===== src/rtl/uart_tx_arbiter_if.sv =====
// Bundle of the per-requester FIFO read ports and the shared transmitter read port.
// master = arbiter side, slave = requester FIFOs plus transmitter side.
interface uart_tx_arbiter_if #(
    parameter int NUM_PORTS  = 4,
    parameter int WORD_WIDTH = 8
);
    logic [NUM_PORTS-1:0]            req_empty;
    logic [NUM_PORTS*WORD_WIDTH-1:0] req_data;
    logic [NUM_PORTS-1:0]            req_re;
    logic [WORD_WIDTH-1:0]           tx_data;
    logic                            tx_empty;
    logic                            tx_re;
    logic [NUM_PORTS-1:0]            grant;
    logic                            busy;

    modport master (
        input  req_empty, req_data, tx_re,
        output req_re, tx_data, tx_empty, grant, busy
    );

    modport slave (
        output req_empty, req_data, tx_re,
        input  req_re, tx_data, tx_empty, grant, busy
    );
endinterface


===== src/rtl/uart_tx_arbiter.sv =====
// Round-robin, burst-limited sharing of one native-FIFO UART transmitter among NUM_PORTS FIFOs.
// Optional UART_ARB_TAG_EN: each grant is preceded by a tag word TAG_BASE | owner index.
//
// state  | meaning
// IDLE   | no owner; picks next non-empty port from rr_ptr, offers nothing
// TAG    | (UART_ARB_TAG_EN only) offering the owner's tag word
// STREAM | owner's FIFO head routed to the transmitter until burst limit or empty
module uart_tx_arbiter #(
    parameter int                    NUM_PORTS  = 4,
    parameter int                    WORD_WIDTH = 8,
    parameter int                    MAX_BURST  = 4,
    parameter logic [WORD_WIDTH-1:0] TAG_BASE   = 'hF0
) (
    input logic               clk,
    input logic               rst,
    uart_tx_arbiter_if.master bus
);
    localparam int IW = (NUM_PORTS > 1) ? $clog2(NUM_PORTS) : 1;
    localparam int BW = $clog2(MAX_BURST + 1);
    localparam logic [BW-1:0] LAST = BW'(MAX_BURST - 1);
    localparam logic [IW-1:0] TOP  = IW'(NUM_PORTS - 1);

    if (NUM_PORTS < 2 || MAX_BURST < 1 || $bits(TAG_BASE) != WORD_WIDTH) begin : g_bad_cfg
        $error("uart_tx_arbiter: illegal parameter set");
    end

    typedef enum logic [1:0] {
        S_IDLE,
`ifdef UART_ARB_TAG_EN
        S_TAG,
`endif
        S_STREAM
    } state_t;

    state_t                  state, state_nx;
    logic [IW-1:0]           owner, owner_nx;
    logic [IW-1:0]           rr_ptr, rr_nx;
    logic [BW-1:0]           burst_cnt, burst_nx;
    logic [NUM_PORTS-1:0]    grant_q, grant_nx;
    logic                    sel_found;
    logic [IW-1:0]           sel_idx;
    logic                    owner_empty;
    logic [WORD_WIDTH-1:0]   owner_data;
    logic                    accept;
    logic [NUM_PORTS-1:0]    req_re;
    logic [WORD_WIDTH-1:0]   tx_data;
    logic                    tx_empty;

    // Scan from the farthest offset down so the port closest to rr_ptr wins.
    always_comb begin
        sel_found = 1'b0;
        sel_idx   = rr_ptr;
        for (int k = NUM_PORTS - 1; k >= 0; k--) begin
            if (!bus.req_empty[(int'(rr_ptr) + k) % NUM_PORTS]) begin
                sel_found = 1'b1;
                sel_idx   = IW'((int'(rr_ptr) + k) % NUM_PORTS);
            end
        end
    end

    assign owner_empty = bus.req_empty[owner];
    assign owner_data  = bus.req_data[int'(owner)*WORD_WIDTH +: WORD_WIDTH];

    always_comb begin
        state_nx = state;
        owner_nx = owner;
        rr_nx    = rr_ptr;
        burst_nx = burst_cnt;
        tx_data  = '0;
        tx_empty = 1'b1;
        req_re   = '0;
        accept   = 1'b0;
        case (state)
            S_IDLE: begin
                burst_nx = '0;
                if (sel_found) begin
                    owner_nx = sel_idx;
`ifdef UART_ARB_TAG_EN
                    state_nx = S_TAG;
`else
                    state_nx = S_STREAM;
`endif
                end
            end
`ifdef UART_ARB_TAG_EN
            S_TAG: begin
                tx_data  = TAG_BASE | WORD_WIDTH'(owner);
                tx_empty = 1'b0;
                if (bus.tx_re) state_nx = S_STREAM;
            end
`endif
            S_STREAM: begin
                tx_data       = owner_data;
                tx_empty      = owner_empty;
                accept        = bus.tx_re & ~owner_empty;
                req_re[owner] = accept;
                if (accept) burst_nx = burst_cnt + BW'(1);
                // Burst limit hit, or owner ran dry: hand over, owner gets lowest priority.
                if ((accept && burst_cnt == LAST) || owner_empty) begin
                    state_nx = S_IDLE;
                    rr_nx    = (owner == TOP) ? '0 : owner + IW'(1);
                end
            end
            default: state_nx = S_IDLE;
        endcase
    end

    always_comb begin
        grant_nx = '0;
        if (state_nx != S_IDLE) grant_nx[owner_nx] = 1'b1;
    end

    always_ff @(posedge clk) begin
        if (rst) begin
            state     <= S_IDLE;
            owner     <= '0;
            rr_ptr    <= '0;
            burst_cnt <= '0;
            grant_q   <= '0;
        end else begin
            state     <= state_nx;
            owner     <= owner_nx;
            rr_ptr    <= rr_nx;
            burst_cnt <= burst_nx;
            grant_q   <= grant_nx;
        end
    end

    assign bus.req_re   = req_re;
    assign bus.tx_data  = tx_data;
    assign bus.tx_empty = tx_empty;
    assign bus.grant    = grant_q;
    assign bus.busy     = (state != S_IDLE);
endmodule


===== src/flat_wrapper.sv =====
// flat-port wrapper written by rule: the top's interface ports become plain ports
module uart_tx_arbiter_flat 
#(
    parameter int                    NUM_PORTS  = 4,
    parameter int                    WORD_WIDTH = 8,
    parameter int                    MAX_BURST  = 4,
    parameter logic [WORD_WIDTH-1:0] TAG_BASE   = 'hF0
)
  (clk, rst, bus_req_empty, bus_req_data, bus_tx_re, bus_req_re, bus_tx_data, bus_tx_empty, bus_grant, bus_busy);
  uart_tx_arbiter_if #(.NUM_PORTS(NUM_PORTS), .WORD_WIDTH(WORD_WIDTH)) bus_i ();
  input logic clk;
  input logic rst;
  input wire logic [$bits(bus_i.req_empty)-1:0] bus_req_empty;
  input wire logic [$bits(bus_i.req_data)-1:0] bus_req_data;
  input wire logic [$bits(bus_i.tx_re)-1:0] bus_tx_re;
  output wire logic [$bits(bus_i.req_re)-1:0] bus_req_re;
  output wire logic [$bits(bus_i.tx_data)-1:0] bus_tx_data;
  output wire logic [$bits(bus_i.tx_empty)-1:0] bus_tx_empty;
  output wire logic [$bits(bus_i.grant)-1:0] bus_grant;
  output wire logic [$bits(bus_i.busy)-1:0] bus_busy;
  assign bus_i.req_empty = bus_req_empty;
  assign bus_i.req_data = bus_req_data;
  assign bus_i.tx_re = bus_tx_re;
  assign bus_req_re = bus_i.req_re;
  assign bus_tx_data = bus_i.tx_data;
  assign bus_tx_empty = bus_i.tx_empty;
  assign bus_grant = bus_i.grant;
  assign bus_busy = bus_i.busy;
  uart_tx_arbiter #(.NUM_PORTS(NUM_PORTS), .WORD_WIDTH(WORD_WIDTH), .MAX_BURST(MAX_BURST), .TAG_BASE(TAG_BASE)) u_core (.clk(clk), .rst(rst), .bus(bus_i));
endmodule

===== config.mk =====
export PLATFORM = ihp-sg13g2
export DESIGN_NAME = uart_tx_arbiter_flat
export DESIGN_NICKNAME = d
export VERILOG_FILES = /design/src/rtl/uart_tx_arbiter_if.sv /design/src/rtl/uart_tx_arbiter.sv /design/src/flat_wrapper.sv
export SDC_FILE = /design/constraint.sdc
export NUM_CORES = 1
export LEC_CHECK = 0
export ABC_AREA = 1
export ABC_CLOCK_PERIOD_IN_PS = 980
export BUFFER_PORTS_ARGS = -buffer_cell sg13g2_buf_4
export CORE_MARGIN = 24
export CORE_UTILIZATION = 43
export DETAILED_ROUTE_END_ITERATION = 8
export PLACE_DENSITY = 0.88
export SLEW_MARGIN = 20
export SYNTH_ARGS = -nofsm -noshare
export SYNTH_HDL_FRONTEND = slang
export SYNTH_SLANG_ARGS = --single-unit

===== constraint.sdc =====
create_clock -name clk -period 0.98 [get_ports clk]
set_input_delay 0.098 -clock clk [delete_from_list [all_inputs] [get_ports clk]]
set_output_delay 0.098 -clock clk [all_outputs]
set_load 0.01 [all_outputs]

==> results of run 1 <==
-- routing by layer --
metal | share of wire [%] | routed length, um | global-route usage, %
Metal5 | 0 | 0 | 0
Metal4 | 13 | 986 | 0.152
Metal3 | 31 | 2420 | 7.80
Metal2 | 56 | 4350 | 22.9
-- power by group --
part | internal [uW] | switching (uW) | total, uW
combinational | 1280 | 1320 | 2600
sequential | 852 | 76.5 | 929
clock | 73.1 | 116 | 189
-- registers in the layout (all words and copies together), names as in the netlist --
register,count
u_core.bus.grant,4
u_core.state,1
u_core.rr_ptr,2
u_core.burst_cnt,3
u_core.owner,2
-- cell usage after synthesis --
cell      instances  area, um2
inv_2             2       14.5
o21ai_1           1       9.07
dfrbpq_1         12        588
nand2b_1          1       9.07
nand3_1           5       45.4
nand2_1          42        305
a22oi_1          18        195
buf_4             1       14.5
xnor2_1           1       14.5
nand4_1           1       10.9
nand2_2           7       76.2
nor2b_1           5       45.4
buf_8             1       23.6
xor2_1            1       14.5
inv_8             1       18.1
tiehi             1       7.26
nor3_1            3       27.2
a21oi_1          12        109
inv_1            14       76.2
and2_1            2       18.1
nor2_2            3       32.7
nor2_1           17        123
buf_1             1       7.26
-- per-stage QoR --
| step | power, uW | setup slack, ns |
|---|---|---|
| 3_3_place_gp | 2600 | -0.159 |
| 2_1_floorplan | 1910 | -0.0613 |
| 5_1_grt | 3940 | -0.468 |
| 4_1_cts | 3090 | -0.286 |
| 6_report | 3720 | -0.359 |
| 3_5_place_dp | 2680 | -0.270 |
-- worst min path at each step --
stage	end	slack, ns
2_1_floorplan	u_core.owner[0]$_SDFF_PP0_	0.15
3_3_place_gp	u_core.rr_ptr[1]$_SDFFE_PP0P_	0.25
3_5_place_dp	u_core.owner[0]$_SDFF_PP0_	0.25
4_1_cts	u_core.owner[0]$_SDFF_PP0_	0.06
5_1_grt	u_core.owner[0]$_SDFF_PP0_	0.05
6_report	u_core.owner[0]$_SDFF_PP0_	0.06
-- worst register-to-register path, stage by stage (launching register included) --
cell and delay, ns:
dfrbpq_1 0.25, buf_1 0.12, inv_1 0.07, nand2_1 0.06, nand2_1 0.11, nand2_2 0.06, nor2_2 0.04, nor2_2 0.12
nand3_1 0.18, nand2_1 0.08, nand2_2 0.07, nor2_1 0.06
-- kinds of logic (layout without fill, tap and decap cells) --
logic type      Yosys count  after routing  synth area share (%)
compound gates           31             31                  17.5
xor+xnor                  2              2                  1.63
buf+inv                  20            127                  8.64
flops                    12             12                  32.9
other cells               1             12                 0.407
simple gates             86             86                  38.8
-- what timing repair did --
action | CTS | global route
resized for setup | 24 | 39
pin swaps | 9 | 26
endpoints found under the setup margin | 25 | 25
setup buffers | 9 | 12
-- final cells by class --
class | instances | area, um2 | share of cell area (%)
timing repair buffer | 106 | 1410 | 41.5
clock buffer | 4 | 34.5 | 1.01
inverter | 17 | 118 | 3.47
sequential | 12 | 593 | 17.4
tie | 12 | 87.1 | 2.56
multi-input combinational | 119 | 1160 | 34.0
==> impl_results.md, run 1 <==
* Outcome: finished with violations
* Failing checks: negative setup slack
* CTS hold repair buffers at 0
* Post-layout net count at 310
* Synthesized area at 1790 um2
* Initial DRC Count at 156
* Crit-path cells: buf_1 > inv_1 > nand2_1 > nand2_1 > nand2_2 > nor2_2 > nor2_2 > nand3_1 > nand2_1 > nand2_2 > nor2_1
* R2r setup slk at -0.36 ns
* Via count at 1,579
* Hold_sp: rst
* Die W at 112 um
* Top-Level Pins at 57
* Hold WS at 0.0587 ns
* Clk root buf: buf_2
* Syn Inst Count at 152
* Initial DRT Pass Iterations at 4
* Via density at 5.85
* Fin Clk Skew at 0.00540 ns
* Crit path buffers/inverters at 2
* Fin. max-slew vios at 0
* WP data arrival at 1.40 ns
* Period minus WS final at 1.34 ns
* Syn avg cell area at 11.7 um2
* Die area at 12,600 um2
* Die Y at 112 um
* Share of cells above drive strength 1 at 45.9%
* Clk pin slew, worst setup/hold paths at 0.08 ns
* Core area at 3890 um2
* Antenna violations before repair at 0
* F_max at 747 MHz
* Ys Warns at 1
* Clock latency at the later pin of the worst-skew pair at 0.18 ns
* Critical path class: register to register
* RSZ-0062 raised after global routing: yes
* Worst-margin pin slew at 0.227 ns
* Setup violation total in the final timing report at 25
* Max stage delay on crit path at 0.25 ns
* Pleak at 0.0738 uW
* CTS sink count at 12
* Area delta synth->final at 90.4%
* I/O Buffers at 56
* Initial Utilization at 45.9%
* Max-fanout violation count at 0
* Slowest cell on crit path: dfrbpq_1
* Yosys cell types at 23
* Fin area at 3400 um2
* Placer Congestion at 0.499
* Post-synthesis register bit count at 12
* Vias in the first global route at 1,377
* Critical path fanouts, max at 4
* Remaining Overflow, GRT at 0
* Crit end category: register
* Drc violations at 0
* Levels on crit path at 11
* Routed len/inst at 28.7 um
* Area post-placement at 2890 um2
* Cell mode on critical path: nand2_1
* FF-to-FF path depth at 11
* Startpoint Class: register
* Ant diodes at 0
* Post-DP HPWL at 5.09 mm
* Clock Tree Buf Depth at 2
* Core Util, Final at 87.4%
* Fin crit share at 137%
* Max Cap Viol at 0
* CTS H-tree lvls at 1
* Final Non-Filler Cells at 270
* Fill count at 122
* Row count at 16
* Final WS setup at -0.359 ns
* Relative slew slack at 90.9%
* GRT Total Usage at 7.22%
* Largest net degree at the start of global routing at 9
* Total negative slack at -5.32 ns
* Final ANT Viol Nets at 0
* Most common cell after layout, fill and taps aside: buf_4
* WP data required at 1.05 ns
* Worst hold path type: input pin to register
* First-pass GRT wire length at 9.92 mm
* Worst vdd ir at 10,600 uV
* Most frequent cells in the layout: buf_4, buf_1, nand2_1, a22oi_1, nand2_2
* Cells on Worst Hold Path at 2
* Worst Setup SP: u_core.rr_ptr[1]$_SDFFE_PP0P_
* CTS Buf Count at 3
* Tap Count at 0
* Seq/Total Area, Yosys at 32.9%
* Routed Wire Length at 7.76 mm
* Placed Cells at 247
* CTS tree: built
* R2R Path Start: u_core.rr_ptr[1]$_SDFFE_PP0P_
* PwrDens at 1090 nW/um2
* CP endpoint: u_core.bus.grant[1]$_SDFF_PP0_
* Final hold viol count at 0
* CP top delay family: simple AND/OR/NAND/NOR gates
* R2r endpoint: u_core.bus.grant[1]$_SDFF_PP0_
No activity file was read; power rests on OpenSTA's default activity.
==> inputs of run 2 (changes only) <==
--- a/config.mk
+++ b/config.mk
@@ -9,9 +9,9 @@
 export ABC_CLOCK_PERIOD_IN_PS = 980
 export BUFFER_PORTS_ARGS = -buffer_cell sg13g2_buf_4
 export CORE_MARGIN = 24
-export CORE_UTILIZATION = 43
+export CORE_UTILIZATION = 30
 export DETAILED_ROUTE_END_ITERATION = 8
-export PLACE_DENSITY = 0.88
+export PLACE_DENSITY = 0.67
 export SLEW_MARGIN = 20
 export SYNTH_ARGS = -nofsm -noshare
 export SYNTH_HDL_FRONTEND = slang
==> run 2 against run 1 <==
Highest routed layer unchanged. Die area up 24%. The run still ends with negative setup slack unresolved. Sequential share of layout area decreased by 0.11 points. Sequential power is essentially flat. Cell area grew 0.32%. Non-clock buffer count unchanged. Setup slack better by 0.12 ns. Maximum frequency rose by 9.6%. Clock power rose by 19%. Routed wire length down 23%. Core utilization down 26 points. Sequential cell count is the same. Via count down 15%.
==> impl_results.md, run 2 (same netlist as run 1, synthesis figures left out) <==
* R2R Path Start: u_core.rr_ptr[0]$_SDFFE_PP0P_
* I/O Buffers at 56 (unchanged)
* Pleak at 0.157 uW (+110%)
* Clk root buf: buf_4
* Routed Wire Length at 5.94 mm (-23%)
* F_max at 818 MHz (+9.6%)
* Die Y at 125 um (+11%)
* Most frequent cells in the layout: buf_4, buf_1, nand2_1, nand2_2, a22oi_1
* Cell mode on critical path: nor2_2
* Remaining Overflow, GRT at 0 (unchanged)
* Relative slew slack at 93.1% (+2.2 points)
* Critical path fanouts, max at 8 (+4)
* PwrDens at 1040 nW/um2 (-4.9%)
* Clk pin slew, worst setup/hold paths at 0.05 ns (-0.03 ns)
* Die W at 125 um (+11%)
* CTS tree: built
* Top-Level Pins at 57 (unchanged)
* Fin crit share at 125% (-12 points)
* FF-to-FF path depth at 12 (+1)
* Worst hold path type: input pin to register
* Most common cell after layout, fill and taps aside: buf_4
* Area delta synth->final at 91.1%
* Area post-placement at 2920 um2 (+1.3%)
* Routed len/inst at 22.0 um (-23%)
* Post-layout net count at 310 (unchanged)
* Final WS setup at -0.242 ns (+0.117 ns)
* WP data required at 1.03 ns (-0.02 ns)
* WL Metal2 at 3.90 mm (-10%)
* Placer Congestion at 0.493 (-1.2%)
* Fin Clk Skew at 0.00367 ns (-0.00173 ns)
* Max Cap Viol at 0 (unchanged)
* CTS sink count at 12 (unchanged)
* Outcome: finished with violations
* Routed wl Metal4 at 46 um (-95%)
* Crit end category: register
* RSZ-0062 raised after global routing: yes
* CTS H-tree lvls at 1 (unchanged)
* Vias in the first global route at 1,339 (-2.8%)
* CTS Buf Count at 3 (unchanged)
* Period minus WS final at 1.22 ns (-0.117 ns)
* Final ANT Viol Nets at 0 (unchanged)
* First-pass GRT wire length at 8.44 mm (-15%)
* Fin. max-slew vios at 0 (unchanged)
* Hold WS at 0.0761 ns (+0.0175 ns)
* Core area at 5520 um2 (+42%)
* Initial Utilization at 32.4% (-14 points)
* Hold_sp: rst
* Max stage delay on crit path at 0.19 ns (-0.06 ns)
* Post-DP HPWL at 4.66 mm (-8.5%)
* Die area at 15,700 um2 (+24%)
* Startpoint Class: register
* Tap Count at 0 (unchanged)
* Ant diodes at 0 (unchanged)
* Clock latency at the later pin of the worst-skew pair at 0.17 ns (about the same)
* Worst-margin pin slew at 0.173 ns (-0.0540 ns)
* Via count at 1,341 (-15%)
* Worst Hold End: u_core.rr_ptr[1]$_SDFFE_PP0P_
* R2r setup slk at -0.24 ns (+0.12 ns)
* Max-fanout violation count at 0 (unchanged)
* Drc violations at 0 (unchanged)
* Largest net degree at the start of global routing at 9 (unchanged)
* Antenna violations before repair at 0 (unchanged)
* Fin area at 3410 um2 (+0.32%)
* WP data arrival at 1.27 ns (-0.13 ns)
* Cells on Worst Hold Path at 2 (unchanged)
* Clock Tree Buf Depth at 2 (unchanged)
* Initial DRT Pass Iterations at 4 (unchanged)
* Critical path class: register to register
* Crit-path cells: buf_8 > xor2_1 > nand2_1 > nand2_2 > inv_1 > nand2_1 > nor2_2 > nor2_2 > buf_1 > nor2_2 > nand2b_2 > nor2_1
* Initial DRC Count at 51 (-67%)
* Worst vdd ir at 5680 uV (-47%)
* Slowest cell on crit path: dfrbpq_1
* Share of cells above drive strength 1 at 47.4% (+1.5 points)
* Row count at 19 (+3)
* R2r endpoint: u_core.bus.grant[2]$_SDFF_PP0_
* GRT Total Usage at 4.81% (-2.4 points)
* Via density at 4.97 (-15%)
* Failing checks: negative setup slack
* Final hold viol count at 0 (unchanged)
* Metal3 WL at 2.00 mm (-18%)
* Setup violation total in the final timing report at 25 (unchanged)
* Largest register FFs at 4 (unchanged)
## run 2: layer usage
metal / vias to the layer above / GRT usage [%] / share of wire, %
Metal1: 733 / - / -
Metal2: 593 / 13.8 / 66
Metal3: 15 / 6.36 / 34
Metal4: 0 / 0 / 0.77
Metal5: - / 0 / 0
## run 2: layout make-up
cell class,count,area [um2]
sequential,12,591
fill,337,2100
tie,12,87.1
multi-input combinational,119,1170
timing repair buffer,106,1400
inverter,17,114
clock buffer,4,50.8
## run 2: how the worst max path moves through the flow
stage / start / endpoint / slack (ns)
floorplan: u_core.rr_ptr[0]$_SDFFE_PP0P_ / u_core.bus.grant[2]$_SDFF_PP0_ / -0.06
global placement: u_core.rr_ptr[0]$_SDFFE_PP0P_ / u_core.bus.grant[2]$_SDFF_PP0_ / -0.18
detailed placement: u_core.rr_ptr[0]$_SDFFE_PP0P_ / u_core.bus.grant[2]$_SDFF_PP0_ / -0.19
CTS: u_core.rr_ptr[0]$_SDFFE_PP0P_ / u_core.bus.grant[2]$_SDFF_PP0_ / -0.20
global route: u_core.rr_ptr[0]$_SDFFE_PP0P_ / u_core.bus.grant[2]$_SDFF_PP0_ / -0.34
finish: u_core.rr_ptr[0]$_SDFFE_PP0P_ / u_core.bus.grant[2]$_SDFF_PP0_ / -0.24
## run 2: power breakdown
part	switching [uW]	internal [uW]
sequential	72.9	857
clock	101	124
combinational	1140	1260
total	1310	2240
## run 2: critical path: cells and delay by family (launching register included)
family                    cells  cell delay, ns
and+or+nand+nor               8            0.56
buffers and inverters         3            0.23
DFF                           1            0.19
xor gates and xnor gates      1            0.12
## run 2: through the flow
stage               power (uW)  setup WS (ns)  utilization (%)  TNS, ns  cells
finish                    3550         -0.242             61.8    -3.88    270
global route              3790         -0.342             61.8    -5.86    270
CTS                       3230         -0.197             57.9    -3.48    264
detailed placement        2680         -0.194             53.0    -1.52    252
global placement          2670         -0.180             53.0    -1.15    252
floorplan                 1910        -0.0613                -   -0.326    163
## run 2: what timing repair did
| action | CTS | global route |
|---|---|---|
| setup endpoints to repair | 24 | 25 |
| gates resized for setup | 29 | 36 |
| hold buffers | 0 | 0 |
| pin swaps | 10 | 19 |
| setup buffers | 8 | 8 |
==> inputs of run 3 (changes only) <==
--- a/config.mk
+++ b/config.mk
@@ -11,7 +11,7 @@
 export CORE_MARGIN = 24
 export CORE_UTILIZATION = 30
 export DETAILED_ROUTE_END_ITERATION = 8
-export PLACE_DENSITY = 0.67
+export PLACE_DENSITY = 0.65
 export SLEW_MARGIN = 20
 export SYNTH_ARGS = -nofsm -noshare
 export SYNTH_HDL_FRONTEND = slang
==> run 3 against run 2 <==
The flow still finishes with violations (negative setup slack). First-iteration DRC count decreased by 37%. Clock-buffer cell count unchanged. Sequential power about the same. Sequential cell count unchanged. Critical endpoint is now u_core.bus.grant[3]$_SDFF_PP0_. Largest cell class unchanged. Highest routed layer unchanged.
==> impl_results.md, run 3 (same netlist as run 1, synthesis figures left out) <==
* Outcome: finished with violations
* Failing checks: negative setup slack
* Most common cell after layout, fill and taps aside: buf_4
* Die area at 15,700 um2 (unchanged)
* WP data arrival at 1.24 ns (-0.03 ns)
* CTS sink count at 12 (unchanged)
* Post-layout net count at 307 (-0.97%)
* Period minus WS final at 1.18 ns (-0.0391 ns)
* Final hold viol count at 0 (unchanged)
* CTS Buf Count at 3 (unchanged)
* Clk pin slew, worst setup/hold paths at 0.04 ns (about the same)
* Total power at 3420 uW (-3.8%)
* Relative slew slack at 92.4% (-0.66 points)
* Worst hold path type: input pin to register
* I/O Buffers at 56 (unchanged)
* Most frequent cells in the layout: buf_4, nand2_1, buf_1, nand2_2, a22oi_1
* R2r setup slk at -0.20 ns (+0.04 ns)
* Routed wl Metal4 at 37 um (-20%)
* Hold_sp: rst
* Initial Utilization at 32.4% (unchanged)
* Die W at 125 um (unchanged)
* Initial DRT Pass Iterations at 4 (unchanged)
* Fin area at 3340 um2 (-2.2%)
* Critical path class: register to register
* RSZ-0062 raised after global routing: yes
* Max Cap Viol at 0 (unchanged)
* CTS tree: built
* CTS H-tree lvls at 1 (unchanged)
* Largest register FFs at 4 (unchanged)
* Fin Clk Skew at 0.000505 ns (-0.00316 ns)
* Fin crit share at 121% (-4.0 points)
* Crit path buffers/inverters at 2 (-1)
* Antenna violations before repair at 0 (unchanged)
* Routed Wire Length at 5.51 mm (-7.2%)
* Tap Count at 0 (unchanged)
* Fin. max-slew vios at 0 (unchanged)
* WL Metal2 at 3.40 mm (-13%)
* Placer Congestion at 0.517 (+4.8%)
* Largest net degree at the start of global routing at 9 (unchanged)
* Startpoint Class: register
* Max stage delay on crit path at 0.19 ns (about the same)
* Clock Tree Buf Depth at 2 (unchanged)
* F_max at 845 MHz (+3.3%)
* Die Y at 125 um (unchanged)
* Routed len/inst at 20.6 um (-6.2%)
* Clock latency at the later pin of the worst-skew pair at 0.17 ns (about the same)
* Critical path fanouts, max at 8 (unchanged)
* Post-DP HPWL at 4.57 mm (-1.9%)
* WP data required at 1.03 ns (about the same)
* Worst vdd ir at 12,900 uV (+130%)
* Setup violation total in the final timing report at 25 (unchanged)
* Row count at 19 (unchanged)
* Drc violations at 0 (unchanged)
* Vias in the first global route at 1,298 (-3.1%)
* R2R Path Start: u_core.rr_ptr[0]$_SDFFE_PP0P_
* R2r endpoint: u_core.bus.grant[3]$_SDFF_PP0_
* Via count at 1,281 (-4.5%)
* Cells on Worst Hold Path at 2 (unchanged)
* CP top delay family: simple AND/OR/NAND/NOR gates
* Metal3 WL at 2.07 mm (+3.8%)
* Worst-margin pin slew at 0.190 ns (+0.0166 ns)
* Ant diodes at 0 (unchanged)
* Core area at 5520 um2 (unchanged)
* Area post-placement at 2930 um2 (+0.37%)
* Share of cells above drive strength 1 at 48.3% (+0.91 points)
* Initial DRC Count at 32 (-37%)
* Slowest cell on crit path: dfrbpq_1
* Crit end category: register
* Remaining Overflow, GRT at 0 (unchanged)
* Final WS setup at -0.203 ns (+0.0391 ns)
* Clk root buf: buf_4
* PwrDens at 1020 nW/um2 (-1.6%)
* First-pass GRT wire length at 8.35 mm (-1.0%)
* Via density at 4.80 (-3.4%)
* Top-Level Pins at 57 (unchanged)
* Dpl ws at -0.205 ns (-0.0105 ns)
* Area delta synth->final at 86.9%
* Worst Hold End: u_core.owner[0]$_SDFF_PP0_
* Max-fanout violation count at 0 (unchanged)
* GRT Total Usage at 4.75% (-0.064 points)
* CTS hold repair buffers at 0 (unchanged)
* Final ANT Viol Nets at 0 (unchanged)
* Pleak at 0.162 uW (+3.0%)
* Crit-path cells: buf_8 > xor2_1 > nand2_1 > nand2_2 > inv_2 > nand2_2 > nor2_2 > nor2_2 > nand3_1 > nand2_1 > nand2_2 > nor2_2
* FF-to-FF path depth at 12 (unchanged)
## run 3: cell types whose count changed in the layout (fill, tap and decap cells not counted), sizes merged
cell,delta
buf,-3
## run 3: layer usage
layer / up-vias / part of all wire (%) / track usage, %
Metal5: - / 0 / 0
Metal3: 10 / 38 / 6.56
Metal4: 0 / 0.67 / 0
Metal2: 543 / 62 / 13.2
Metal1: 728 / - / -
## run 3: through the flow
step / setup TNS, ns / hold slack [ns] / utilization (%) / instances
after floorplan: -0.326 / 0.151 / - / 163
after global routing: -5.23 / 0.0640 / 60.5 / 267
after global placement: -1.22 / 0.251 / 53.2 / 253
after detailed placement: -1.39 / 0.251 / 53.2 / 253
after CTS: -3.09 / 0.0668 / 57.9 / 263
final: -3.04 / 0.0734 / 60.5 / 267
## run 3: final cells by class
class	count	area, um2
Clock buffer	4	50.8
Tie cell	12	87.1
Inverter	17	112
Fill cell	323	2180
Timing Repair Buffer	103	1320
Sequential cell	12	591
Multi-Input combinational cell	119	1170
## run 3: worst max path at each step
stage               slack [ns]                     startpoint                             end  cells past startpoint
finish                   -0.20  u_core.rr_ptr[0]$_SDFFE_PP0P_  u_core.bus.grant[3]$_SDFF_PP0_                     12
global route             -0.32  u_core.rr_ptr[0]$_SDFFE_PP0P_  u_core.bus.grant[3]$_SDFF_PP0_                     12
CTS                      -0.21  u_core.rr_ptr[0]$_SDFFE_PP0P_  u_core.bus.grant[1]$_SDFF_PP0_                     12
detailed placement       -0.20  u_core.rr_ptr[0]$_SDFFE_PP0P_  u_core.bus.grant[3]$_SDFF_PP0_                     14
global placement         -0.18  u_core.rr_ptr[0]$_SDFFE_PP0P_  u_core.bus.grant[3]$_SDFF_PP0_                     12
floorplan                -0.06  u_core.rr_ptr[0]$_SDFFE_PP0P_  u_core.bus.grant[2]$_SDFF_PP0_                     13
## run 3: worst reg2reg max path, stage by stage, from the launching register on
cell	delay, ns
dfrbpq_1	0.19
buf_8	0.09
xor2_1	0.12
nand2_1	0.08
nand2_2	0.05
inv_2	0.04
nand2_2	0.03
nor2_2	0.04
nor2_2	0.08
nand3_1	0.15
nand2_1	0.08
nand2_2	0.07
nor2_2	0.05
## run 3: power breakdown
| group | switching, uW | total (uW) | internal, uW |
|---|---|---|---|
| logic | 1080 | 2260 | 1180 |
| registers | 75.7 | 933 | 857 |
| clock network | 98.5 | 223 | 124 |
| total | 1260 | 3420 | 2160 |
## run 3: timing repair
action                                  CTS  global route
cloned                                    0             0
setup buffers                             6             5
pin swaps                                12            11
endpoints found under the setup margin   24            25
resized for setup                        36            24
